### src/rtl/resp_misr_capture.sv
// Response-side MISR capture: folds each valid DUT response vector to 32 bits,
// compresses a bounded window into a signature and compares it against exp_sig.
module resp_misr_capture #(
    parameter int unsigned          DATA_W   = 330,
    parameter int unsigned          SIG_W    = 32,
    parameter logic [SIG_W-1:0]     POLY     = 32'h04C11DB7,
    parameter logic [SIG_W-1:0]     SEED     = 32'hFFFFFFFF,
    parameter int unsigned          SKIP_CYC = 2
) (
    input  logic               clk,
    input  logic               rst,
    input  logic               start,
    input  logic               abort,
    input  logic [31:0]        num_cycles,
    input  logic [SIG_W-1:0]   exp_sig,
    input  logic               in_valid,
    input  logic [DATA_W-1:0]  in_data,
    output logic               busy,
    output logic               done,
    output logic               match,
    output logic [SIG_W-1:0]   signature,
    output logic [31:0]        cycle_cnt
);

    localparam logic [1:0] ST_IDLE    = 2'd0;
    localparam logic [1:0] ST_SKIP    = 2'd1;
    localparam logic [1:0] ST_CAPTURE = 2'd2;
    localparam logic [1:0] ST_DONE    = 2'd3;

    localparam int unsigned NSLICE = (DATA_W + 31) / 32;
    localparam int unsigned PAD_W  = NSLICE * 32;

    logic [1:0]         state;
    logic [31:0]        skip_cnt;
    logic [31:0]        num_lat;
    logic               match_q;
    logic [PAD_W-1:0]   padded;
    logic [SIG_W-1:0]   fold;
    logic [SIG_W-1:0]   sig_next;

    // Zero-pad to whole 32-bit slices, then XOR the slices together.
    always_comb begin
        padded = '0;
        padded[DATA_W-1:0] = in_data;
        fold = '0;
        for (int unsigned k = 0; k < NSLICE; k++) begin
            fold = fold ^ padded[32*k +: 32];
        end
    end

    always_comb begin
        sig_next = {signature[SIG_W-2:0], 1'b0} ^ fold;
        if (signature[SIG_W-1]) begin
            sig_next = sig_next ^ POLY;
        end
    end

    always_ff @(posedge clk) begin
        if (rst) begin
            state     <= ST_IDLE;
            signature <= SEED;
            cycle_cnt <= '0;
            skip_cnt  <= '0;
            num_lat   <= '0;
            match_q   <= 1'b0;
        end else begin
            case (state)
                ST_IDLE: begin
                    if (start) begin
                        num_lat   <= num_cycles;
                        signature <= SEED;
                        cycle_cnt <= '0;
                        skip_cnt  <= SKIP_CYC;
                        match_q   <= 1'b0;
                        if (SKIP_CYC != 0) begin
                            state <= ST_SKIP;
                        end else if (num_cycles == '0) begin
                            state <= ST_DONE;
                        end else begin
                            state <= ST_CAPTURE;
                        end
                    end
                end
                ST_SKIP: begin
                    if (abort) begin
                        state   <= ST_IDLE;
                        match_q <= 1'b0;
                    end else if (in_valid) begin
                        skip_cnt <= skip_cnt - 32'd1;
                        if (skip_cnt == 32'd1) begin
                            state <= (num_lat == '0) ? ST_DONE : ST_CAPTURE;
                        end
                    end
                end
                ST_CAPTURE: begin
                    if (abort) begin
                        state   <= ST_IDLE;
                        match_q <= 1'b0;
                    end else if (in_valid) begin
                        signature <= sig_next;
                        cycle_cnt <= cycle_cnt + 32'd1;
                        if (cycle_cnt + 32'd1 == num_lat) begin
                            state <= ST_DONE;
                        end
                    end
                end
                default: begin
                    match_q <= (signature == exp_sig);
                    state   <= ST_IDLE;
                end
            endcase
        end
    end

    // match is live during the DONE cycle and held from the register afterwards.
    assign busy  = (state == ST_SKIP) || (state == ST_CAPTURE);
    assign done  = (state == ST_DONE);
    assign match = (state == ST_DONE) ? (signature == exp_sig) : match_q;

endmodule

### config.mk
export PLATFORM = asap7
export DESIGN_NAME = resp_misr_capture
export DESIGN_NICKNAME = d
export VERILOG_FILES = /design/src/rtl/resp_misr_capture.sv
export SDC_FILE = /design/constraint.sdc
export NUM_CORES = 1
export LEC_CHECK = 0
export ABC_AREA = 1
export BUFFER_PORTS_ARGS = -buffer_cell BUFx2_ASAP7_75t_R
export CELL_PAD_IN_SITES_DETAIL_PLACEMENT = 1
export CELL_PAD_IN_SITES_GLOBAL_PLACEMENT = 1
export CORE_ASPECT_RATIO = 0.75
export CORE_MARGIN = 1.5
export CORE_UTILIZATION = 44
export CORNER = BC
export CTS_CLUSTER_DIAMETER = 5
export DETAILED_ROUTE_END_ITERATION = 10
export PLACE_DENSITY_LB_ADDON = 0.1
export SYNTH_ARGS = -nofsm -noshare
export SYNTH_HDL_FRONTEND = slang
export SYNTH_SLANG_ARGS = --single-unit
### constraint.sdc
# times in ps, capacitances in fF
create_clock -name clk -period 785 [get_ports clk]
set_input_delay 39.25 -clock clk [delete_from_list [all_inputs] [get_ports clk]]
set_output_delay 39.25 -clock clk [all_outputs]
set_load 1 [all_outputs]
==> results of run 1 <==
-- final cells by class --
| class | count | share of cell area [%] |
|---|---|---|
| clock buffers | 29 | 4.123 |
| clock inverters | 3 | 0.2142 |
| inverters | 104 | 2.115 |
| multi-input cells | 1014 | 58.08 |
| flip-flops and latches | 131 | 17.54 |
| well taps | 126 | 1.687 |
| repair buffers | 485 | 16.24 |
-- cells in the mapped netlist, drive strengths merged (2+ instances only) --
| cell type | number | area [um2] |
|---|---|---|
| OR2 | 17 | 1.487 |
| AO21 | 66 | 5.774 |
| BUF | 43 | 3.295 |
| AO32 | 11 | 1.283 |
| OAI21 | 27 | 3.149 |
| DFFHQN | 131 | 38.20 |
| AO22 | 18 | 2.362 |
| NOR3 | 5 | 0.8019 |
| OA21 | 45 | 4.593 |
| OR4 | 4 | 0.4082 |
| AO31 | 2 | 0.4666 |
| NAND3 | 9 | 1.575 |
| XOR2 | 354 | 56.95 |
| AND5 | 8 | 0.9331 |
| AND4 | 13 | 1.327 |
| INV | 104 | 4.593 |
| XNOR2 | 54 | 8.661 |
| NAND2 | 136 | 12.66 |
| NOR2 | 108 | 9.798 |
| AND2 | 54 | 4.899 |
| AOI21 | 15 | 1.750 |
| AND3 | 35 | 3.660 |
| OA211 | 26 | 3.033 |
| OR5 | 3 | 0.3499 |
-- sequential cells by signal, indices dropped and copies added (netlist names) --
name and flops:
cycle_cnt 32, num_lat 32, signature 32, skip_cnt 32, state 2, match_q 1
-- final timing paths --
| path | to | slack, ps | cells after the start |
|---|---|---|---|
| max reg2reg | cycle_cnt[23]$_SDFFE_PP0P_ | 267 | 8 |
| min reg2reg | skip_cnt[31]$_SDFFE_PP0P_ | 42 | 1 |
| max | cycle_cnt[23]$_SDFFE_PP0P_ | 267 | 8 |
| min | num_lat[7]$_SDFFE_PP0P_ | 3 | 2 |
-- timing repair --
item / 4_1_cts / 5_1_grt
gates resized for setup: 0 / 0
hold buffers: 15 / 3
endpoints found under the hold margin: 15 / 3
endpoints found under the setup margin: 0 / 0
-- power groups by stage --
stage	clock [mW]	combinational, mW	sequential [mW]
detailed placement	0	0.949	0.440
finish	0.463	0.950	0.432
CTS	0.465	0.954	0.433
global placement	0	0.942	0.438
floorplan	0	0.817	0.420
global route	0.475	0.988	0.436
-- critical path, cell delays in order, from the launching register on --
cell	delay, ps
DFFHQNx1	55
AND2x2	30
NAND2x2	8
BUFx3	47
INVx1	67
NOR2x2	81
INVx1	113
OAI22x1	32
AND2x2	18
-- through the flow --
stage               worst slack, ps  util [%]  instances  power [mW]
finish                        266.8     56.07       1892       1.845
global route                  243.2     56.07       1892       1.900
CTS                           276.8     56.01       1889       1.851
detailed placement            276.4     53.30       1842       1.389
global placement              281.7     53.30       1842       1.380
floorplan                     526.0         -       1292       1.236
-- kinds of logic (layout without fill, tap and decap cells) --
kind of cell	Yosys count	after routing	synth area share, %
AND/OR/NAND/NOR	393	393	22.01
XOR/XNOR	408	408	38.02
AO/OA/AOI/OAI	213	213	13.26
flip-flops	131	131	22.14
buffers and inverters	147	621	4.571
-- layer usage --
layer | track usage [%] | up-vias
M7 | 0 | -
M6 | 0 | 0
M5 | 7.879 | 4
M4 | 5.982 | 372
M3 | 18.87 | 794
M2 | 24.82 | 6857
M1 | - | 5041
==> impl_metrics.toml, run 1 <==
[final_layout]
drive_gt1_share_pct = 61.61
final_cell_mix = "483 x BUFx2, 342 x XOR2x2, 131 x DFFHQNx1, 123 x NAND2x1, 101 x NOR2x1"
layout.cells.most_common = "BUFx2"
fillCellCount = 2819
antenna_cells = 0
layout.area.seq_um2 = 38.20
fin_area_um2 = 217.8
syn_to_final_growth_pct = 26.24
nNetsFinal = 2152
multi_input_area_um2 = 126.5

[placement]
routabilityCongestion = 0.6022
post_dp_cell_area_um2 = 207.1
dp_hpwl_mm = 4.395
port_buffers = 465

[drt]
m4_length_um = 566
vias = 13070
drc = 0
avgRoutedWirePerCell_um = 2.715
first_iter_violations = 143
routed_wl_mm = 5.137
viasPerCell = 6.907
ant_nets = 0
wl_m3_mm = 1.949
drt_pass1_iterations = 4
m2_length_mm = 1.987

[pwr]
switchingPower_mw = 0.5932
power_leakage_nw = 160.2
p_int_mw = 1.251
swShare_pct = 32.16
peakVddDrop_uv = 2645
share_comb_of_total_power_pct = 51.5
pwr-share-seq_pct = 23.4
power_density_nw_per_um2 = 8468
pwr-share-clk_pct = 25.1

[synth]
synthCells = 1292
avgSynthCellArea_um2 = 0.1336
ys_seq_area_share_pct = 22.14
yosysWarnings = 1
synth_area_um2 = 172.6
async_reset_ff_share_pct = 0
ys.flop_type = "DFFHQNx1"
synth-seq-cells = 131
synth_nets = 1691
synthDistinctLibCells = 38

[sta]
whs_ps = 2.991
tightest_slew_ps = 264.1
skew_ps = 5.195
fmax_ghz = 1.930
grt_setup_unrepaired = "false"
hold_viol_final = 0
finalCritPeriodShare_pct = 66.02
slew_headroom_pct = 17.48
timing.final.crit_period_ps = 518.2
drv_slew = 0
setup_tns_ps = 0
finalSetupViolations = 0

[clock_network]
cts_tree = "built"
cts_made_buffers = 17
clk_pin_slew_ps = 11
htreeDepth = 4
cts_setup_buffers = 0
cts_max_path_buffers = 2
cts_sinks = 131
cts_root_buf = "BUFx8"
worstSkewPairLatency_ps = 60

[die]
die_area_um2 = 521.2
rows = 63
core_um2 = 388.5
die_y_um = 20.15
start_util_pct = 44.41
dieWidth_um = 25.87
ios = 466

[outcome]
outcome = "finished, final reports clean"

[critical_path]
startpoint = "state[1]$_SDFFE_PP0P_"
cp-start-kind = "flop"
cp_data_required_time_ps = 832
r2r_start = "state[1]$_SDFFE_PP0P_"
timing_worst_setup_path_type = "reg -> reg"
worstPathArrival_ps = 566
crit_path_end_kind = "flop"
cp_max_fo = 75

[global_route]
grt.total_usage_pct = 11.52
grt_pass1_vias = 12850
grt_overflow_total = 0
grt_max_degree = 82
grt_pass1_wl_mm = 7.373

[flow_run]
maxCapViolCount = 0

[min_path]
worstHoldStart = "num_cycles[7]"
hp-class = "in -> reg"
No activity file was read; power rests on OpenSTA's default activity.
==> run 2, diff against run 1 <==
- CORE_UTILIZATION: 44 -> 36
- clock period: 785 -> 440 ps (I/O delays scaled with it)
==> run 2 against run 1 <==
Compared with the run above:
- via count up 0.67%
- clock-buffer cell count is 2 lower
- hold slack improved by 0.30 ps
- clock power is 39% higher
- cell area up 1.2%
- total power grew 69%
- register-to-register slack lost 160 ps
- sequential power increased by 79%
- core utilization shrank 9.2 points
- clock skew down 0.22 ps
- cell count up 4.9%
- critical path type unchanged
==> impl_metrics.toml, run 2 (same netlist as run 1, synthesis figures left out) <==
[pwr]
power_mw = 3.111
swShare_pct = 33.38
power_density_nw_per_um2 = 14110
switchingPower_mw = 1.038
p_int_mw = 2.072
pwr-share-seq_pct = 24.8
share_comb_of_total_power_pct = 54.5
pwr-share-clk_pct = 20.7
power_leakage_nw = 160.0
peakVddDrop_uv = 4256

[placement]
port_buffers = 465
pre_cts_slack_ps = 106.8
place_inst = 1892
routabilityCongestion = 0.5711
dp_hpwl_mm = 4.527
post_dp_cell_area_um2 = 208.8

[global_route]
grt_overflow_total = 0
grt.total_usage_pct = 9.979
grt_max_degree = 81
grt_pass1_wl_mm = 7.559
grt_pass1_vias = 13010

[critical_path]
cp-start-kind = "flop"
timing_worst_setup_path_type = "reg -> reg"
cp_data_required_time_ps = 488
crit_path_end_kind = "flop"
cp_max_fo = 27
worstPathArrival_ps = 381

[clock_network]
worstSkewPairLatency_ps = 61
cts_tree = "built"
cts_root_buf = "BUFx8"
ctsResizeCount = 0
htreeDepth = 4
cts_sinks = 131
cts_made_buffers = 17
clk_pin_slew_ps = 9
cts_max_path_buffers = 2

[sta]
skew_ps = 4.975
finalSetupViolations = 0
setup_slack_ps = 106.7
tightest_slew_ps = 193.6
hold_viol_final = 0
whs_ps = 3.292
slew_headroom_pct = 39.51
setup_tns_ps = 0
grt_setup_unrepaired = "false"
fmax_ghz = 3.001
timing.final.crit_period_ps = 333.3
finalCritPeriodShare_pct = 75.74
drv_slew = 0

[flow_run]
maxCapViolCount = 0

[final_layout]
fillCellCount = 3220
layout.cells.most_common = "BUFx2"
final-instance-count-excl-fill = 1985
drive_gt1_share_pct = 62.58
final_core_util_pct = 46.91
antenna_cells = 0
syn_to_final_growth_pct = 27.72
fin_area_um2 = 220.4
final_cell_mix = "532 x BUFx2, 342 x XOR2x2, 131 x DFFHQNx1, 123 x NAND2x1, 101 x NOR2x1"
nNetsFinal = 2201

[min_path]
hp-class = "in -> reg"

[drt]
ant_nets = 0
vias = 13160
drc = 0
viasPerCell = 6.628
drt_pass1_iterations = 4
routed_wl_mm = 5.250
first_iter_violations = 179
avgRoutedWirePerCell_um = 2.645

[die]
die_y_um = 21.96
core_um2 = 469.8
rows = 69
die_area_um2 = 621.0
start_util_pct = 36.73
dieWidth_um = 28.28
ios = 466

[outcome]
outcome = "finished, final reports clean"
==> run 2: changes by cell type in the layout (fill, tap and decap cells not counted), sizes merged <==
cell,delta
BUF,+47
CKINVDC,-1
==> run 2: per-layer routing <==
layer / track usage [%] / vias to the layer above / wire length (um)
M7: 0 / - / 0
M1: - / 5139 / -
M6: 0 / 0 / 0
M2: 21.77 / 6861 / 2101
M5: 7.198 / 2 / 689
M3: 15.81 / 743 / 1922
M4: 5.170 / 411 / 536
==> run 2: power groups by stage <==
stage,Clock [mW],Sequential (mW),Combinational (mW)
after floorplan,0,0.749,1.46
after global placement,0,0.785,1.68
after detailed placement,0,0.786,1.69
after CTS,0.653,0.774,1.71
after global routing,0.671,0.781,1.77
final,0.645,0.772,1.69
==> run 2: worst max-delay path: stages (launching register included) <==
cell,delay [ps]
DFFHQNx1,54
AND2x2,30
NAND2x2,9
INVx1,35
NOR2x2,50
INVx1,74
OAI22x1,29
AND2x2,18
==> run 2: worst paths after layout <==
check	start	end	slack, ps	cells past startpoint
worst max-delay path	state[1]$_SDFFE_PP0P_	cycle_cnt[23]$_SDFFE_PP0P_	107	7
worst min-delay path	rst	skip_cnt[29]$_SDFFE_PP0P_	3	2
worst max register to register	state[1]$_SDFFE_PP0P_	cycle_cnt[23]$_SDFFE_PP0P_	107	7
worst min register to register	skip_cnt[31]$_SDFFE_PP0P_	skip_cnt[31]$_SDFFE_PP0P_	41	1
==> run 2: area by class of cell <==
| cell class | instances | area, um2 | share of cell area (%) |
|---|---|---|---|
| Sequential cell | 131 | 38.20 | 17.33 |
| Clock buffer | 27 | 6.809 | 3.089 |
| Inverter | 104 | 4.607 | 2.091 |
| Timing Repair Buffer | 534 | 39.06 | 17.72 |
| Clock inverter | 2 | 0.1458 | 0.06616 |
| Multi-Input combinational cell | 1014 | 126.5 | 57.41 |
| Tap cell | 173 | 5.045 | 2.289 |
==> run 2: repair_timing <==
action | 4_1_cts | 5_1_grt
setup buffers | 0 | 0
hold buffers | 62 | 2
endpoints found under the hold margin | 32 | 2
==> run 3, diff against run 2 <==
- CORE_UTILIZATION: 36 -> 40
- clock period: 440 -> 315 ps (I/O delays scaled with it)
==> run 3 against run 2 <==
Compared with the run above:
- setup slack worse by 93 ps
- sequential share of layout area down 0.28 points
- core utilization up 5.6 points
- critical path type is now reg -> out
- routed wire length down 0.59%
- sequential power up 39%
- cell count down 0.20%
==> impl_metrics.toml, run 3 (same netlist as run 1, synthesis figures left out) <==
[clock_network]
cts_sinks = 131
htreeDepth = 4
cts_made_buffers = 17
clk_pin_slew_ps = 12
cts_max_path_buffers = 2
cts_root_buf = "BUFx8"
cts_tree = "built"
worstSkewPairLatency_ps = 62
cts_setup_buffers = 0

[critical_path]
timing_worst_setup_path_type = "reg -> out"
timing.critical_path.buf_inv = 1
r2r_start = "cycle_cnt[11]$_SDFFE_PP0P_"
r2r_end = "state[0]$_SDFFE_PP0P_"
rrSetupSlack_ps = 34
crit_path_frequent_cell = "OR5x1"
cp_data_required_time_ps = 299
startpoint = "signature[31]$_SDFFE_PP1P_"
crit_path_end_kind = "primary output"
worstPathArrival_ps = 285
crit_path_max_incr_delay_ps = 70
crit_chain = "XNOR2x2, OR4x1, OR5x1, OR5x1, OAI21x1, BUFx2"
cp_max_fo = 10
cp-start-kind = "flop"
r2r_cells = 15
cp_num_cells = 6
crit_family = "simple AND/OR/NAND/NOR gates"
critPathSlowestCell = "DFFHQNx1"
setup.worst_path.end = "match"

[drt]
routed_wl_mm = 5.219
first_iter_violations = 165
vias = 13230
avgRoutedWirePerCell_um = 2.635
viasPerCell = 6.679
drt_pass1_iterations = 4
drc = 0
ant_nets = 0

[final_layout]
fillCellCount = 3039
syn_to_final_growth_pct = 29.84
nNetsFinal = 2235
final_cell_mix = "555 x BUFx2, 342 x XOR2x2, 131 x DFFHQNx1, 123 x NAND2x1, 101 x NOR2x1"
final_core_util_pct = 52.55
antenna_cells = 0
drive_gt1_share_pct = 63.33
final-instance-count-excl-fill = 1981
layout.cells.most_common = "BUFx2"

[sta]
drv_slew = 0
setup_tns_ps = 0
slew_headroom_pct = 58.18
hold_viol_final = 0
timing.final.crit_period_ps = 301.0
finalCritPeriodShare_pct = 95.57
finalSetupViolations = 0
tightest_slew_ps = 133.8
grt_setup_unrepaired = "false"
skew_ps = 5.289
fmax_ghz = 3.322

[global_route]
grt.busiest_layer = "M2"
grt.total_usage_pct = 10.83
grt_pass1_vias = 13030
grt_max_degree = 48
grt_overflow_total = 0
grt_use_m3_pct = 17.92
grt_pass1_wl_mm = 7.469
use_m2_pct = 23.60
m4_usage_pct = 5.617

[die]
dieWidth_um = 26.98
die_y_um = 20.99
start_util_pct = 40.48
ios = 466
die_area_um2 = 566.3
rows = 66
core_um2 = 426.3

[outcome]
outcome = "finished, final reports clean"

[placement]
routabilityCongestion = 0.5699
place_inst = 1859
dp_hpwl_mm = 4.459
port_buffers = 465

[pwr]
peakVddDrop_uv = 6487
power_leakage_nw = 163.1
power_density_nw_per_um2 = 20050

[flow_run]
maxCapViolCount = 0

[min_path]
hp-class = "in -> reg"
[run 3: cell count changes in the layout (fill, tap and decap cells not counted), moves of 2 or more]
| cell | change |
|---|---|
| BUFx12 | -3 |
| BUFx2 | +23 |
| BUFx24 | +2 |
| BUFx3 | +6 |
| BUFx4f | -3 |
| BUFx6f | +2 |
| CKINVDCx5p33 | +3 |
| CKINVDCx6p67 | +2 |
| INVx5 | +2 |
| INVx8 | +2 |
[run 3: what timing repair did]
| item | in CTS | in global routing |
|---|---|---|
| endpoints found under the hold margin | 37 | 0 |
| gates resized for setup | 0 | 0 |
| hold buffers | 90 | 0 |
[run 3: worst min-delay path by stage]
stage                   start                  endpoint  slack, ps  depth (start not counted)
6_report       num_cycles[20]  num_lat[20]$_SDFFE_PP0P_          5                          5
5_1_grt        num_cycles[31]  num_lat[31]$_SDFFE_PP0P_          3                          5
4_1_cts              in_valid  skip_cnt[1]$_SDFFE_PP0P_        0.8                          5
3_5_place_dp   num_cycles[25]  num_lat[25]$_SDFFE_PP0P_         38                          2
3_3_place_gp   num_cycles[27]  num_lat[27]$_SDFFE_PP0P_         38                          2
2_1_floorplan   num_cycles[0]   num_lat[0]$_SDFFE_PP0P_         27                          1
[run 3: per-layer routing]
metal | routed length [um] | up-vias
M5 | 621 | 2
M4 | 554 | 397
M7 | 0 | -
M1 | - | 5207
M2 | 2047 | 6851
M6 | 0 | 0
M3 | 1995 | 774
[run 3: final cells by class]
type	count	area, um2	area share [%]
Multi-Input combinational cell	1014	126.5	56.48
Clock inverter	12	2.668	1.191
Sequential cell	131	38.20	17.05
Tap cell	132	3.849	1.718
Clock buffer	20	6.415	2.863
Timing Repair Buffer	568	41.77	18.65
Inverter	104	4.607	2.056
[run 3: per-stage QoR]
step / hold slack (ps) / instance area (um2) / worst slack (ps) / total power, mW
after floorplan: 26.83 / 172.6 / 55.98 / 3.081
after global placement: 38.17 / 208.4 / 32.41 / 3.455
after detailed placement: 38.25 / 208.4 / 31.05 / 3.467
after CTS: 0.7685 / 224.0 / 9.127 / 4.516
after global routing: 3.119 / 224.0 / 2.558 / 4.636
final: 5.366 / 224.0 / 13.97 / 4.491
[run 3: worst min-delay path, cell delays in order]
cell    delay, ps
BUFx2          11
BUFx2          12
BUFx2          12
OA21x2         16
OA21x2         11
[run 3: power breakdown]
| part | switching [mW] | internal, mW |
|---|---|---|
| Sequential | 0.169 | 0.902 |
| Combinational | 1.00 | 1.42 |
| Clock | 0.377 | 0.625 |
